===== config.mk =====
export PLATFORM = asap7
export DESIGN_NAME = seg7_scan_ctrl
export DESIGN_NICKNAME = d
export VERILOG_FILES = /design/src/rtl/seg7_scan_ctrl.sv
export SDC_FILE = /design/constraint.sdc
export NUM_CORES = 1
export LEC_CHECK = 0
export BUFFER_PORTS_ARGS = -buffer_cell BUFx4_ASAP7_75t_R
export CAP_MARGIN = 5
export CORE_AREA = 1 1 10.2 9.5
export CORNER = BC
export DETAILED_ROUTE_END_ITERATION = 8
export DIE_AREA = 0 0 11.2 10.5
export PLACE_DENSITY = 0.78
export REMOVE_ABC_BUFFERS = 1
export SLEW_MARGIN = 20
export SYNTH_ARGS = -nofsm -noshare
export SYNTH_HDL_FRONTEND = slang
export SYNTH_SLANG_ARGS = --single-unit

===== constraint.sdc =====
# times in ps, capacitances in fF
create_clock -name clk -period 240 [get_ports clk]
set_clock_uncertainty 15 [all_clocks]
set_input_delay 12 -clock clk [delete_from_list [all_inputs] [get_ports clk]]
set_output_delay 12 -clock clk [all_outputs]
set_load 5 [all_outputs]

===== src/rtl/seg7_scan_ctrl.sv =====
// Scan controller sharing one BCD-to-7-segment decoder across DIGITS positions.
// Handles lamp test, frame-synchronous updates, leading-zero and guard blanking.
//
// state  | meaning
// -------+-----------------------------------------------------------
// S_LAMP | lamp test: all segments on, scanning, busy = 1
// S_RUN  | normal scan of the display register
// S_OFF  | display disabled: digits dark, scan position held at 0
module seg7_scan_ctrl #(
  parameter int DIGITS    = 4,
  parameter int DIV       = 16,
  parameter int BLANK_CYC = 1,
  parameter int LT_FRAMES = 2
) (
  input  logic                  clk,
  input  logic                  rst_n,
  input  logic                  load,
  input  logic [4*DIGITS-1:0]   bcd_in,
  input  logic                  lzb_en,
  input  logic                  disp_en,
  input  logic                  lamp_test_req,
  output logic [3:0]            dec_d,
  output logic                  dec_le,
  output logic                  dec_bl,
  output logic                  dec_lt,
  output logic [DIGITS-1:0]     dig_sel,
  output logic                  busy
);

  localparam int IW = $clog2(DIGITS);
  localparam int CW = $clog2(DIV);
  localparam int FW = $clog2(LT_FRAMES + 1);

  localparam logic [CW-1:0] CNT_MAX  = CW'(DIV - 1);
  localparam logic [IW-1:0] IDX_MAX  = IW'(DIGITS - 1);
  localparam logic [FW-1:0] FRM_LAST = FW'(LT_FRAMES - 1);

  localparam logic [1:0] S_LAMP = 2'd0;
  localparam logic [1:0] S_RUN  = 2'd1;
  localparam logic [1:0] S_OFF  = 2'd2;

  logic [1:0]          state, state_n;
  logic [CW-1:0]       cnt, cnt_n, cnt_adv;
  logic [IW-1:0]       idx, idx_n, idx_adv;
  logic [FW-1:0]       frm, frm_n;
  logic [4*DIGITS-1:0] hold, disp;
  logic                pending;
  logic                frame_end, transfer;

  logic [3:0]          digs [DIGITS];
  logic [DIGITS-1:0]   blank;
  logic                zrun, guard;
  logic [DIGITS-1:0]   onehot, sel_n;
  logic [3:0]          d_n;
  logic                bl_n, lt_n, busy_n;

  always_comb begin
    frame_end = (cnt == CNT_MAX) && (idx == IDX_MAX);
    if (cnt == CNT_MAX) begin
      cnt_adv = '0;
      idx_adv = (idx == IDX_MAX) ? '0 : idx + 1'b1;
    end else begin
      cnt_adv = cnt + 1'b1;
      idx_adv = idx;
    end

    state_n = state;
    cnt_n   = cnt;
    idx_n   = idx;
    frm_n   = frm;
    case (state)
      S_LAMP: begin
        cnt_n = cnt_adv;
        idx_n = idx_adv;
        if (frame_end) begin
          if (frm == FRM_LAST) begin
            frm_n   = '0;
            state_n = disp_en ? S_RUN : S_OFF;
          end else begin
            frm_n = frm + 1'b1;
          end
        end
      end
      S_RUN: begin
        if (lamp_test_req) begin
          state_n = S_LAMP;
          cnt_n   = '0;
          idx_n   = '0;
          frm_n   = '0;
        end else if (!disp_en) begin
          state_n = S_OFF;
          cnt_n   = '0;
          idx_n   = '0;
        end else begin
          cnt_n = cnt_adv;
          idx_n = idx_adv;
        end
      end
      default: begin
        cnt_n = '0;
        idx_n = '0;
        if (lamp_test_req) begin
          state_n = S_LAMP;
          frm_n   = '0;
        end else if (disp_en) begin
          state_n = S_RUN;
        end
      end
    endcase

    // New values only land between frames so a frame never mixes old and new digits.
    transfer = (frame_end && (state == S_LAMP || state == S_RUN)) ||
               (state == S_OFF && !lamp_test_req && disp_en);
  end

  always_comb begin
    zrun  = 1'b1;
    blank = '0;
    for (int i = 0; i < DIGITS; i++) digs[i] = disp[4*i +: 4];
    for (int i = DIGITS - 1; i >= 0; i--) begin
      zrun     = zrun && (digs[i] == 4'd0);
      blank[i] = lzb_en && zrun && (i != 0);
    end

    guard       = (BLANK_CYC > 0) && (int'(cnt) < BLANK_CYC);
    onehot      = '0;
    onehot[idx] = 1'b1;

    sel_n  = '0;
    d_n    = 4'd0;
    bl_n   = 1'b0;
    lt_n   = 1'b1;
    busy_n = 1'b0;
    case (state)
      S_LAMP: begin
        sel_n  = guard ? '0 : onehot;
        bl_n   = !guard;
        lt_n   = 1'b0;
        busy_n = 1'b1;
      end
      S_RUN: begin
        sel_n = guard ? '0 : onehot;
        d_n   = digs[idx];
        bl_n  = !guard && !blank[idx];
      end
      default: ;
    endcase
  end

  always_ff @(posedge clk or negedge rst_n) begin
    if (!rst_n) begin
      state   <= S_LAMP;
      cnt     <= '0;
      idx     <= '0;
      frm     <= '0;
      hold    <= '0;
      disp    <= '0;
      pending <= 1'b0;
      dig_sel <= '0;
      dec_d   <= 4'd0;
      dec_le  <= 1'b0;
      dec_bl  <= 1'b0;
      dec_lt  <= 1'b1;
      busy    <= 1'b1;
    end else begin
      state   <= state_n;
      cnt     <= cnt_n;
      idx     <= idx_n;
      frm     <= frm_n;
      dig_sel <= sel_n;
      dec_d   <= d_n;
      dec_le  <= 1'b0;
      dec_bl  <= bl_n;
      dec_lt  <= lt_n;
      busy    <= busy_n;
      if (transfer) begin
        if (load) begin
          disp    <= bcd_in;
          hold    <= bcd_in;
          pending <= 1'b0;
        end else if (pending) begin
          disp    <= hold;
          pending <= 1'b0;
        end
      end else if (load) begin
        hold    <= bcd_in;
        pending <= 1'b1;
      end
    end
  end

endmodule

==> results of run 1 <==
[power by group]
group          total (mW)  leakage [nW]  switching, mW  internal [mW]
Clock               0.145         0.375          0.106         0.0393
Sequential          0.537          6.28         0.0887          0.449
Combinational       0.512          16.3          0.249          0.263
[critical path, delay by kind of cell, from the launching register on]
family	cells	cell delay [ps]
AO/OA/AOI/OAI	2	35
buffers and inverters	1	26
flip-flops	1	57
AND/OR/NAND/NOR	2	76
[layout make-up]
cell class	instances	area, um^2	share of cell area
Clock buffer	6	0.437	0.00900
Clock inverter	2	0.160	0.00330
Inverter	30	1.31	0.0270
Multi-Input combinational cell	135	13.8	0.284
Sequential cell	54	20.5	0.421
Tap cell	62	1.81	0.0372
Tie cell	55	2.41	0.0495
Timing Repair Buffer	98	8.24	0.169
[synth_stat cells, drive strengths merged]
cell type	count	area (um^2)
DFFASRHQN	54	20.5
NOR2	32	2.80
INV	30	1.31
AO21	16	1.40
NAND2	15	1.37
AOI22	14	2.04
BUF	14	1.37
AND3	12	1.05
OA211	12	1.40
OA21	7	0.714
AND2	4	0.350
OAI21	4	0.467
AND4	3	0.321
OR2	3	0.262
OR4	3	0.335
AO22	2	0.262
OR3	2	0.219
OR5	2	0.233
AND5	1	0.117
MAJ	1	0.131
NOR3	1	0.160
TIEHI	1	0.0437
TIELO	1	0.0437
XOR2	1	0.160
[state kept, by name, summed over array words and instances, names as in the netlist]
name	flops
dec_lt	1
dig_sel	4
frm	2
busy	1
pending	1
disp	16
hold	16
cnt	4
state	2
dec_d	4
idx	2
dec_bl	1
[kinds of logic (layout without fill, tap and decap cells)]
group,after synthesis,in the layout,share of synthesized area
AO/OA/AOI/OAI,55,55,0.170
XOR/XNOR,1,1,0.00433
adder cells (fa/ha/maj),1,1,0.00354
buffers and inverters,44,136,0.0724
flip-flops,54,54,0.553
other,2,55,0.00236
AND/OR/NAND/NOR,78,78,0.195
[metal layers]
layer,track usage,vias up,wire length (um)
M7,0,-,0
M6,0,0,0
M5,0.0178,0,15
M4,0.0239,18,54
M3,0.138,97,305
M2,0.141,1362,223
M1,-,1011,-
[placed cells by master (no fill, tap or decap), types with 2 or more instances in the layout]
cell and n:
BUFx2 61, DFFASRHQNx1 54, TIEHIx1 54, NOR2x1 32
BUFx4 32, INVx1 30, AO21x1 16, NAND2x1 14
AOI22x1 14, AND3x1 12, OA211x2 12, BUFx3 11
OA21x2 7, OAI21x1 4, AND2x2 4, OR2x2 3
OR5x1 2, AND4x1 2, OR4x2 2, AO22x1 2
[how the worst max path moves through the flow]
stage / end / slack [ps] / start / cells past startpoint
6_report: disp[9] / 8 / cnt[3] / 5
5_1_grt: disp[8] / 3 / cnt[3] / 5
4_1_cts: disp[9] / 7 / cnt[2] / 5
3_5_place_dp: disp[9] / 15 / cnt[2] / 5
3_3_place_gp: disp[10] / 22 / cnt[2] / 5
2_1_floorplan: disp[0] / -9 / idx[1] / 3
[what timing repair did]
| action | CTS | global route |
|---|---|---|
| hold buffers | 55 | 0 |
| setup buffers | 0 | 2 |
| endpoints found under the setup margin | 0 | 7 |
| hold endpoints to repair | 95 | 0 |
[stage by stage]
stage	TNS [ps]	utilization
after floorplan	-142	-
after global placement	0	0.574
after detailed placement	0	0.574
after CTS	0	0.634
after global routing	0	0.637
final	0	0.637
==> metrics.txt, run 1 <==
# TYPE chip_impl_metric gauge
chip_impl_metric{name="finish.cell_count_without_fillers",unit=""} 442
chip_impl_info{name="worst_flop_to_flop_path_endpoint",value="disp[9]"} 1
chip_impl_metric{name="design.portCount",unit=""} 34
chip_impl_metric{name="synth.ff_latch_count",unit=""} 54
chip_impl_metric{name="area.growth.synth_to_final",unit="%"} 31.3
chip_impl_metric{name="synth.distinct_cells",unit=""} 31
chip_impl_info{name="clock_tree.root_cell",value="BUFx2"} 1
chip_impl_metric{name="drtIter0Drc",unit=""} 43
chip_impl_metric{name="initial_core_util",unit=""} 0.485
chip_impl_metric{name="fillerInstances",unit=""} 382
chip_impl_info{name="rr_startpoint",value="cnt[3]"} 1
chip_impl_info{name="worstSetupEndpointType",value="flop"} 1
chip_impl_info{name="cp_slowest_cell",value="DFFASRHQNx1"} 1
chip_impl_metric{name="hold_violations",unit=""} 0
chip_impl_metric{name="grt_pass1_wl",unit="um"} 1020
chip_impl_metric{name="power_per_cell_area",unit="nW/um^2"} 24600
chip_impl_metric{name="n_antenna_cell",unit=""} 0
chip_impl_metric{name="cts_repair_resize_count",unit=""} 0
chip_impl_metric{name="route.vias.total",unit=""} 2488
chip_impl_metric{name="rows",unit=""} 31
chip_impl_metric{name="global_route.overflow_total",unit=""} 0
chip_impl_metric{name="power_leakage",unit="nW"} 22.9
chip_impl_metric{name="portion_of_the_post_synthesis_area_used_by_sequential_elements",unit=""} 0.553
chip_impl_metric{name="clk_latency",unit="ps"} 44
chip_impl_metric{name="report.final.setup_viol",unit=""} 0
chip_impl_metric{name="core",unit="um^2"} 76.4
chip_impl_info{name="status",value="finished, final reports clean"} 1
chip_impl_metric{name="placed_cells_incl_taps",unit=""} 377
chip_impl_metric{name="crit_path_max_fo",unit=""} 16
chip_impl_info{name="crit_path_cell_trace",value="OR4x1, OR4x2, AO21x1, BUFx3, AOI22x1"} 1
chip_impl_metric{name="worst-r2r-cell-count",unit=""} 5
chip_impl_metric{name="arrival_worst_endpoint",unit="ps"} 246
chip_impl_metric{name="clock_sink_count",unit=""} 54
chip_impl_metric{name="worst_hold_slack",unit="ps"} 2.70
chip_impl_metric{name="critical_path_required",unit="ps"} 253
chip_impl_info{name="cts_tree",value="built"} 1
chip_impl_metric{name="total_of_max_cap_violations",unit=""} 0
chip_impl_metric{name="avgViaCountPerCell",unit=""} 5.63
chip_impl_metric{name="post_drt_wl_per_cell",unit="um"} 1.35
chip_impl_metric{name="timing_max_transition_violations_final",unit=""} 0
chip_impl_metric{name="numCtsBuffers",unit=""} 5
chip_impl_metric{name="detailed_place_hpwl",unit="um"} 433
chip_impl_info{name="grt_setup_unrepaired",value="no"} 1
chip_impl_metric{name="relSlewSlack",unit=""} 0.416
chip_impl_metric{name="firstDrtPassIters",unit=""} 4
chip_impl_metric{name="numPortBuffers",unit=""} 32
chip_impl_metric{name="design_area",unit="um^2"} 48.6
chip_impl_metric{name="first_global_vias",unit=""} 2395
chip_impl_metric{name="r2r_setup_slack",unit="ps"} 8
chip_impl_info{name="launch_point_of_the_worst_hold_path",value="disp_en"} 1
chip_impl_metric{name="drt_wl_total",unit="um"} 598
chip_impl_metric{name="htree_num_levels",unit=""} 2
chip_impl_info{name="timing.hold.worst_endpoint",value="cnt[1]"} 1
chip_impl_metric{name="period_needed",unit="ps"} 232
chip_impl_metric{name="cts_buffer_depth",unit=""} 2
chip_impl_metric{name="final_nets",unit=""} 401
chip_impl_metric{name="timing_worst_slew_pin_value",unit="ps"} 187
chip_impl_metric{name="timing.critical_path.slowest_cell_delay",unit="ps"} 57
chip_impl_metric{name="grt.total_usage",unit=""} 0.0658
chip_impl_info{name="crit_path_start_kind",value="flop"} 1
chip_impl_info{name="crit_type",value="flop to flop"} 1
chip_impl_metric{name="fin_ws",unit="ps"} 7.58
chip_impl_metric{name="timing.hold.worst_path_depth",unit=""} 5
chip_impl_metric{name="preCtsSetupSlack",unit="ps"} 15.4
chip_impl_metric{name="die_w",unit="um"} 11.2
chip_impl_metric{name="finalPower",unit="mW"} 1.19
chip_impl_metric{name="die_area",unit="um^2"} 118
chip_impl_metric{name="gp_congestion",unit=""} 0.556
chip_impl_metric{name="placement.cell_area",unit="um^2"} 43.8
chip_impl_metric{name="proportion_of_layout_cells_with_a_drive_suffix_above_1",unit=""} 0.366
chip_impl_metric{name="yosys_warnings",unit=""} 1
chip_impl_metric{name="antenna_violating_nets_post_route",unit=""} 0
chip_impl_metric{name="synthesis.area_per_instance",unit="um^2"} 0.158
chip_impl_metric{name="remaining_drc_errors",unit=""} 0
chip_impl_metric{name="fmaxAchievable",unit="MHz"} 4300
chip_impl_metric{name="die-height",unit="um"} 10.5
chip_impl_metric{name="postSynthCellCount",unit=""} 235
chip_impl_metric{name="fin_crit_sh",unit=""} 0.968
chip_impl_metric{name="clk_transition_reported_paths",unit="ps"} 36
chip_impl_info{name="hold_path.class",value="input port to flop"} 1
chip_impl_metric{name="synthesis.area",unit="um^2"} 37.0
chip_impl_metric{name="pin_count_of_the_biggest_net_entering_global_routing",unit=""} 55
chip_impl_metric{name="worst_ir_drop_vdd",unit="mV"} 6.28
No activity file was read; power rests on OpenSTA's default activity.
==> run 2, diff against run 1 <==
==> constraint.sdc (replaced) <==
# times in ps, capacitances in fF
create_clock -name clk -period 220 [get_ports clk]
set_clock_uncertainty 15 [all_clocks]
set_input_delay 11 -clock clk [delete_from_list [all_inputs] [get_ports clk]]
set_output_delay 11 -clock clk [all_outputs]
set_load 5 [all_outputs]
==> run 2 against run 1 <==
Compared with the run above:
- global-route usage rose by 0.089 points
- die area is the same
- largest cell class unchanged
- largest power group unchanged
- critical path type unchanged
- sequential power is 8.2% higher
==> metrics.txt, run 2 (synthesized netlist as in run 1, its figures left out) <==
# TYPE chip_impl_metric gauge
chip_impl_metric{name="detailed_place_hpwl",unit="um"} 426
chip_impl_metric{name="clock_sink_count",unit=""} 54
chip_impl_metric{name="relSlewSlack",unit=""} 0.429
chip_impl_info{name="worstSetupEndpointType",value="flop"} 1
chip_impl_metric{name="arrival_worst_endpoint",unit="ps"} 228
chip_impl_metric{name="seq_power_share",unit=""} 0.444
chip_impl_metric{name="area.growth.synth_to_final",unit="%"} 31.9
chip_impl_metric{name="fin_ws",unit="ps"} 4.58
chip_impl_metric{name="finalPower",unit="mW"} 1.31
chip_impl_info{name="hold_path.class",value="input port to flop"} 1
chip_impl_info{name="crit_type",value="flop to flop"} 1
chip_impl_metric{name="global_route.overflow_total",unit=""} 0
chip_impl_metric{name="switching_share",unit=""} 0.370
chip_impl_metric{name="timing.hold.worst_path_depth",unit=""} 5
chip_impl_metric{name="pin_count_of_the_biggest_net_entering_global_routing",unit=""} 55
chip_impl_info{name="final_common_cell",value="BUFx2"} 1
chip_impl_metric{name="r2r_setup_slack",unit="ps"} 5
chip_impl_metric{name="rows",unit=""} 31
chip_impl_metric{name="route.vias.total",unit=""} 2586
chip_impl_info{name="globalRoute.busiestLayer",value="M2"} 1
chip_impl_metric{name="numCtsBuffers",unit=""} 5
chip_impl_metric{name="comb_power_share",unit=""} 0.433
chip_impl_metric{name="numPortBuffers",unit=""} 32
chip_impl_metric{name="cts_buffer_depth",unit=""} 2
chip_impl_metric{name="power.switching",unit="mW"} 0.485
chip_impl_metric{name="proportion_of_layout_cells_with_a_drive_suffix_above_1",unit=""} 0.367
chip_impl_metric{name="crit_path_max_fo",unit=""} 16
chip_impl_metric{name="die_area",unit="um^2"} 118
chip_impl_metric{name="clk_transition_reported_paths",unit="ps"} 36
chip_impl_metric{name="critical_path_required",unit="ps"} 233
chip_impl_metric{name="report.final.setup_viol",unit=""} 0
chip_impl_metric{name="worst-r2r-cell-count",unit=""} 5
chip_impl_metric{name="preCtsSetupSlack",unit="ps"} 13.1
chip_impl_info{name="cts_tree",value="built"} 1
chip_impl_metric{name="design.portCount",unit=""} 34
chip_impl_metric{name="fmaxAchievable",unit="MHz"} 4640
chip_impl_metric{name="power.internal",unit="mW"} 0.825
chip_impl_metric{name="grt_pass1_wl",unit="um"} 1050
chip_impl_metric{name="worst_ir_drop_vdd",unit="mV"} 9.22
chip_impl_info{name="layout_top_registers",value="disp x16, hold x16"} 1
chip_impl_metric{name="power_per_cell_area",unit="nW/um^2"} 26800
chip_impl_info{name="grt_setup_unrepaired",value="no"} 1
chip_impl_metric{name="clkPwrFrac",unit=""} 0.123
chip_impl_metric{name="timing_worst_slew_pin_value",unit="ps"} 183
chip_impl_metric{name="core",unit="um^2"} 76.4
chip_impl_metric{name="period_needed",unit="ps"} 215
chip_impl_metric{name="die-height",unit="um"} 10.5
chip_impl_metric{name="firstDrtPassIters",unit=""} 3
chip_impl_metric{name="initial_core_util",unit=""} 0.485
chip_impl_metric{name="timing_max_transition_violations_final",unit=""} 0
chip_impl_metric{name="n_antenna_cell",unit=""} 0
chip_impl_info{name="crit_path_start_kind",value="flop"} 1
chip_impl_metric{name="cts_repair_resize_count",unit=""} 0
chip_impl_metric{name="drt_wl_total",unit="um"} 619
chip_impl_metric{name="antenna_violating_nets_post_route",unit=""} 0
chip_impl_metric{name="grtUsagem2",unit=""} 0.148
chip_impl_metric{name="total_of_max_cap_violations",unit=""} 0
chip_impl_metric{name="m4_usage",unit=""} 0.0229
chip_impl_metric{name="grt_use_m3",unit=""} 0.138
chip_impl_info{name="clock_tree.root_cell",value="BUFx2"} 1
chip_impl_metric{name="power_leakage",unit="nW"} 23.2
chip_impl_metric{name="first_global_vias",unit=""} 2445
chip_impl_info{name="commonest_cells_after_routing_fill_and_taps_aside",value="63 x BUFx2, 54 x DFFASRHQNx1, 54 x TIEHIx1"} 1
chip_impl_metric{name="avgViaCountPerCell",unit=""} 5.84
chip_impl_metric{name="remaining_drc_errors",unit=""} 0
chip_impl_metric{name="hold_violations",unit=""} 0
chip_impl_metric{name="htree_num_levels",unit=""} 2
chip_impl_metric{name="grt.total_usage",unit=""} 0.0667
chip_impl_metric{name="clk_latency",unit="ps"} 43
chip_impl_metric{name="die_w",unit="um"} 11.2
chip_impl_metric{name="fin_crit_sh",unit=""} 0.979
chip_impl_metric{name="final_nets",unit=""} 402
chip_impl_info{name="status",value="finished, final reports clean"} 1
chip_impl_metric{name="gp_congestion",unit=""} 0.529
chip_impl_metric{name="drtIter0Drc",unit=""} 74
chip_impl_metric{name="fillerInstances",unit=""} 400
chip_impl_metric{name="post_drt_wl_per_cell",unit="um"} 1.40
## run 2: changes by cell type in the layout (fill, tap and decap cells not counted), sizes merged
cell / before / now
BUF: 104 / 105
## run 2: path summary, 6_finish.rpt
check,start,end
max,cnt[1],disp[10]
min,disp_en,cnt[1]
max reg2reg,cnt[1],disp[10]
min reg2reg,disp[0],disp[0]
max in group asynchronous,rst_n,busy
min in group asynchronous,rst_n,cnt[0]
## run 2: cell type report
cell class              instances  area (um^2)  area share
clock buffers                   6        0.437     0.00895
clock inverters                 2        0.160     0.00328
inverters                      30         1.31      0.0269
multi-input cells             135         13.8       0.282
flip-flops and latches         54         20.5       0.419
well taps                      62         1.81      0.0370
tie cells                      55         2.41      0.0492
repair buffers                 99         8.47       0.173
## run 2: timing repair
| action | 4_1_cts | 5_1_grt |
|---|---|---|
| setup buffers | 0 | 1 |
| hold buffers | 57 | 0 |
| endpoints found under the hold margin | 97 | 0 |
| endpoints found under the setup margin | 0 | 4 |
## run 2: power groups by stage
stage | Combinational (mW) | Sequential, mW | Clock, mW
2_1_floorplan | 0.371 | 0.619 | 0
3_3_place_gp | 0.526 | 0.592 | 0
5_1_grt | 0.593 | 0.589 | 0.172
3_5_place_dp | 0.533 | 0.595 | 0
4_1_cts | 0.560 | 0.584 | 0.161
6_report | 0.568 | 0.581 | 0.161
## run 2: layer usage
layer / routed length [um] / up-vias
M7: 0 / -
M6: 0 / 0
M5: 15 / 0
M4: 59 / 15
M3: 313 / 138
M2: 230 / 1420
M1: - / 1013
## run 2: worst max-delay path, stage by stage, from the launching register on
cell and delay, ps:
DFFASRHQNx1 50, OR4x1 35, OR4x2 39, AO21x1 19, BUFx6f 17, AOI22x1 15
## run 2: stage by stage
step | setup TNS [ps] | util | area (um^2) | instances | hold WS, ps
2_1_floorplan | -462 | - | 38.0 | 274 | -29.8
3_5_place_dp | 0 | 0.576 | 44.0 | 377 | 10.5
6_report | 0 | 0.640 | 48.9 | 443 | 2.56
3_3_place_gp | 0 | 0.576 | 44.0 | 377 | 10.2
4_1_cts | 0 | 0.638 | 48.8 | 442 | 1.63
5_1_grt | 0 | 0.640 | 48.9 | 443 | 0.787
==> run 3, diff against run 2 <==
--- a/config.mk
+++ b/config.mk
@@ -5,7 +5,7 @@
 export SDC_FILE = /design/constraint.sdc
 export NUM_CORES = 1
 export LEC_CHECK = 0
-export BUFFER_PORTS_ARGS = -buffer_cell BUFx4_ASAP7_75t_R
+export BUFFER_PORTS_ARGS = -buffer_cell BUFx2_ASAP7_75t_R
 export CAP_MARGIN = 5
 export CORE_AREA = 1 1 10.2 9.5
 export CORNER = BC
==> run 3 against run 2 <==
Compared with the run above:
- sequential share of layout area increased by 0.34 points
- clock power increased by 2%
- register-to-register slack about the same
- utilization decreased by 0.52 points
- clock-buffer cell count unchanged
- global-route usage about the same
- flip-flop and latch count unchanged
- combinational power decreased by 2%
- critical path type unchanged
- via count increased by 1.1%
==> metrics.txt, run 3 (synthesized netlist as in run 1, its figures left out) <==
# TYPE chip_impl_metric gauge
chip_impl_metric{name="drt-m2-wl",unit="um"} 231
chip_impl_metric{name="post_drt_wl_per_cell",unit="um"} 1.38
chip_impl_info{name="hold_path.class",value="input port to flop"} 1
chip_impl_metric{name="clk_transition_reported_paths",unit="ps"} 36
chip_impl_info{name="launch_point_of_the_worst_hold_path",value="bcd_in[14]"} 1
chip_impl_metric{name="setup_tns",unit="ps"} 0
chip_impl_metric{name="r2r_setup_slack",unit="ps"} 5
chip_impl_metric{name="n_antenna_cell",unit=""} 0
chip_impl_info{name="cp_slowest_cell",value="DFFASRHQNx1"} 1
chip_impl_metric{name="fin_crit_sh",unit=""} 0.977
chip_impl_metric{name="arrival_worst_endpoint",unit="ps"} 227
chip_impl_info{name="grt_setup_unrepaired",value="no"} 1
chip_impl_metric{name="antenna_violating_nets_post_route",unit=""} 0
chip_impl_metric{name="die_area",unit="um^2"} 118
chip_impl_metric{name="cts_buffer_depth",unit=""} 2
chip_impl_metric{name="route.vias.total",unit=""} 2614
chip_impl_metric{name="drt_wl_total",unit="um"} 621
chip_impl_metric{name="timing_max_transition_violations_final",unit=""} 0
chip_impl_info{name="path_delay_family",value="simple AND/OR/NAND/NOR gates"} 1
chip_impl_metric{name="worst-path-buf-inv",unit=""} 1
chip_impl_metric{name="clk_latency",unit="ps"} 44
chip_impl_metric{name="fmaxAchievable",unit="MHz"} 4650
chip_impl_metric{name="preCtsSetupSlack",unit="ps"} 12.6
chip_impl_metric{name="avgViaCountPerCell",unit=""} 5.82
chip_impl_metric{name="detailed_place_hpwl",unit="um"} 437
chip_impl_metric{name="firstDrtPassIters",unit=""} 2
chip_impl_info{name="worstSetupEndpointType",value="flop"} 1
chip_impl_metric{name="fin_ws",unit="ps"} 5.07
chip_impl_metric{name="timing.hold.worst_path_depth",unit=""} 5
chip_impl_metric{name="grt_pass1_wl",unit="um"} 1060
chip_impl_info{name="crit_path_start_kind",value="flop"} 1
chip_impl_metric{name="htree_num_levels",unit=""} 2
chip_impl_info{name="crit_type",value="flop to flop"} 1
chip_impl_info{name="clock_tree.root_cell",value="BUFx2"} 1
chip_impl_info{name="final_common_cell",value="BUFx2"} 1
chip_impl_metric{name="gp_congestion",unit=""} 0.548
chip_impl_metric{name="numPortBuffers",unit=""} 32
chip_impl_metric{name="numCtsBuffers",unit=""} 5
chip_impl_metric{name="routed_length_on_m3",unit="um"} 318
chip_impl_metric{name="initial_core_util",unit=""} 0.485
chip_impl_metric{name="remaining_drc_errors",unit=""} 0
chip_impl_info{name="layout_top_registers",value="disp x16, hold x16"} 1
chip_impl_metric{name="die_w",unit="um"} 11.2
chip_impl_metric{name="design.portCount",unit=""} 34
chip_impl_metric{name="worst_ir_drop_vdd",unit="mV"} 8.11
chip_impl_metric{name="final_nets",unit=""} 409
chip_impl_metric{name="critical_path_required",unit="ps"} 232
chip_impl_metric{name="power_per_cell_area",unit="nW/um^2"} 26800
chip_impl_metric{name="timing.critical_path.slowest_cell_delay",unit="ps"} 50
chip_impl_metric{name="power_leakage",unit="nW"} 22.5
chip_impl_metric{name="rows",unit=""} 31
chip_impl_metric{name="total_of_max_cap_violations",unit=""} 0
chip_impl_metric{name="global_route.overflow_total",unit=""} 0
chip_impl_metric{name="drtIter0Drc",unit=""} 62
chip_impl_metric{name="report.final.setup_viol",unit=""} 0
chip_impl_metric{name="core",unit="um^2"} 76.4
chip_impl_metric{name="dr_wl_m4",unit="um"} 57
chip_impl_metric{name="timing_worst_slew_pin_value",unit="ps"} 129
chip_impl_info{name="timing.hold.worst_endpoint",value="hold[14]"} 1
chip_impl_metric{name="pin_count_of_the_biggest_net_entering_global_routing",unit=""} 53
chip_impl_metric{name="crit_path_max_fo",unit=""} 16
chip_impl_metric{name="final_core_utilization",unit=""} 0.634
chip_impl_info{name="cts_tree",value="built"} 1
chip_impl_info{name="status",value="finished, final reports clean"} 1
chip_impl_info{name="commonest_cells_after_routing_fill_and_taps_aside",value="100 x BUFx2, 54 x DFFASRHQNx1, 54 x TIEHIx1"} 1
chip_impl_metric{name="hold_violations",unit=""} 0
chip_impl_info{name="worst_flop_to_flop_path_endpoint",value="disp[1]"} 1
chip_impl_metric{name="first_global_vias",unit=""} 2533
chip_impl_metric{name="period_needed",unit="ps"} 215
chip_impl_metric{name="die-height",unit="um"} 10.5
chip_impl_metric{name="area.growth.synth_to_final",unit="%"} 30.9
chip_impl_metric{name="finish.cell_count_without_fillers",unit=""} 449
chip_impl_info{name="rr_startpoint",value="cnt[1]"} 1
chip_impl_metric{name="clock_sink_count",unit=""} 54
chip_impl_info{name="crit_path_cell_trace",value="OR4x1, OR4x2, AO21x1, BUFx6f, AOI22x1"} 1
chip_impl_metric{name="placed_cells_incl_taps",unit=""} 378
chip_impl_metric{name="grt.total_usage",unit=""} 0.0671
chip_impl_metric{name="proportion_of_layout_cells_with_a_drive_suffix_above_1",unit=""} 0.377
chip_impl_metric{name="relSlewSlack",unit=""} 0.596
chip_impl_metric{name="worst-r2r-cell-count",unit=""} 5
[run 3: changes by cell type in the layout (fill, tap and decap cells not counted), sizes merged]
cell  previous run  this run
BUF            105       112
INV             32        31
[run 3: timing repair]
| item | 4_1_cts | 5_1_grt |
|---|---|---|
| hold buffers | 62 | 1 |
| resized for setup | 0 | 0 |
| endpoints found under the setup margin | 0 | 3 |
| hold endpoints to repair | 98 | 1 |
| setup buffers | 0 | 1 |
[run 3: worst max-delay path by stage]
stage / slack [ps] / cells after the start / start / end
2_1_floorplan: -29 / 3 / idx[1] / disp[0]
3_3_place_gp: 17 / 5 / cnt[3] / disp[11]
3_5_place_dp: 13 / 5 / cnt[3] / disp[6]
4_1_cts: 6 / 5 / cnt[3] / disp[6]
5_1_grt: 2 / 5 / cnt[1] / disp[6]
6_report: 5 / 5 / cnt[1] / disp[1]
[run 3: area by class of cell]
| class | instances | area [um^2] |
|---|---|---|
| Clock buffer | 6 | 0.539 |
| Sequential cell | 54 | 20.5 |
| Tap cell | 62 | 1.81 |
| Fill cell | 424 | 27.9 |
| Clock inverter | 1 | 0.0729 |
| Multi-Input combinational cell | 135 | 13.8 |
| Inverter | 30 | 1.31 |
| Tie cell | 55 | 2.41 |
| Timing Repair Buffer | 106 | 8.06 |
[run 3: tightest hold or removal path: stages]
cell and delay (ps):
BUFx2 10, BUFx2 12, BUFx2 12, OR2x2 16, OA21x2 12
[run 3: per-layer routing]
metal,GRT usage,share of wire,vias to the layer above
M7,0,0,-
M5,0.0150,0.023,0
M3,0.140,0.51,137
M2,0.149,0.37,1437
M4,0.0232,0.092,14
M6,0,0,0
M1,-,-,1026
[run 3: through the flow]
| step | hold WS [ps] | power (mW) | cell area, um^2 |
|---|---|---|---|
| floorplan | -29.8 | 0.990 | 38.0 |
| detailed placement | -7.08 | 1.11 | 43.2 |
| global placement | -7.19 | 1.10 | 43.2 |
| finish | 1.51 | 1.30 | 48.5 |
| global route | 0.370 | 1.34 | 48.5 |
| CTS | 0.983 | 1.29 | 48.3 |
[run 3: report_power, final]
| group | switching [mW] | leakage (nW) | total (mW) | internal, mW |
|---|---|---|---|---|
| logic | 0.280 | 15.8 | 0.554 | 0.274 |
| registers | 0.0892 | 6.28 | 0.578 | 0.489 |
| clock network | 0.110 | 0.419 | 0.165 | 0.0544 |
| total | 0.480 | 22.5 | 1.30 | 0.817 |
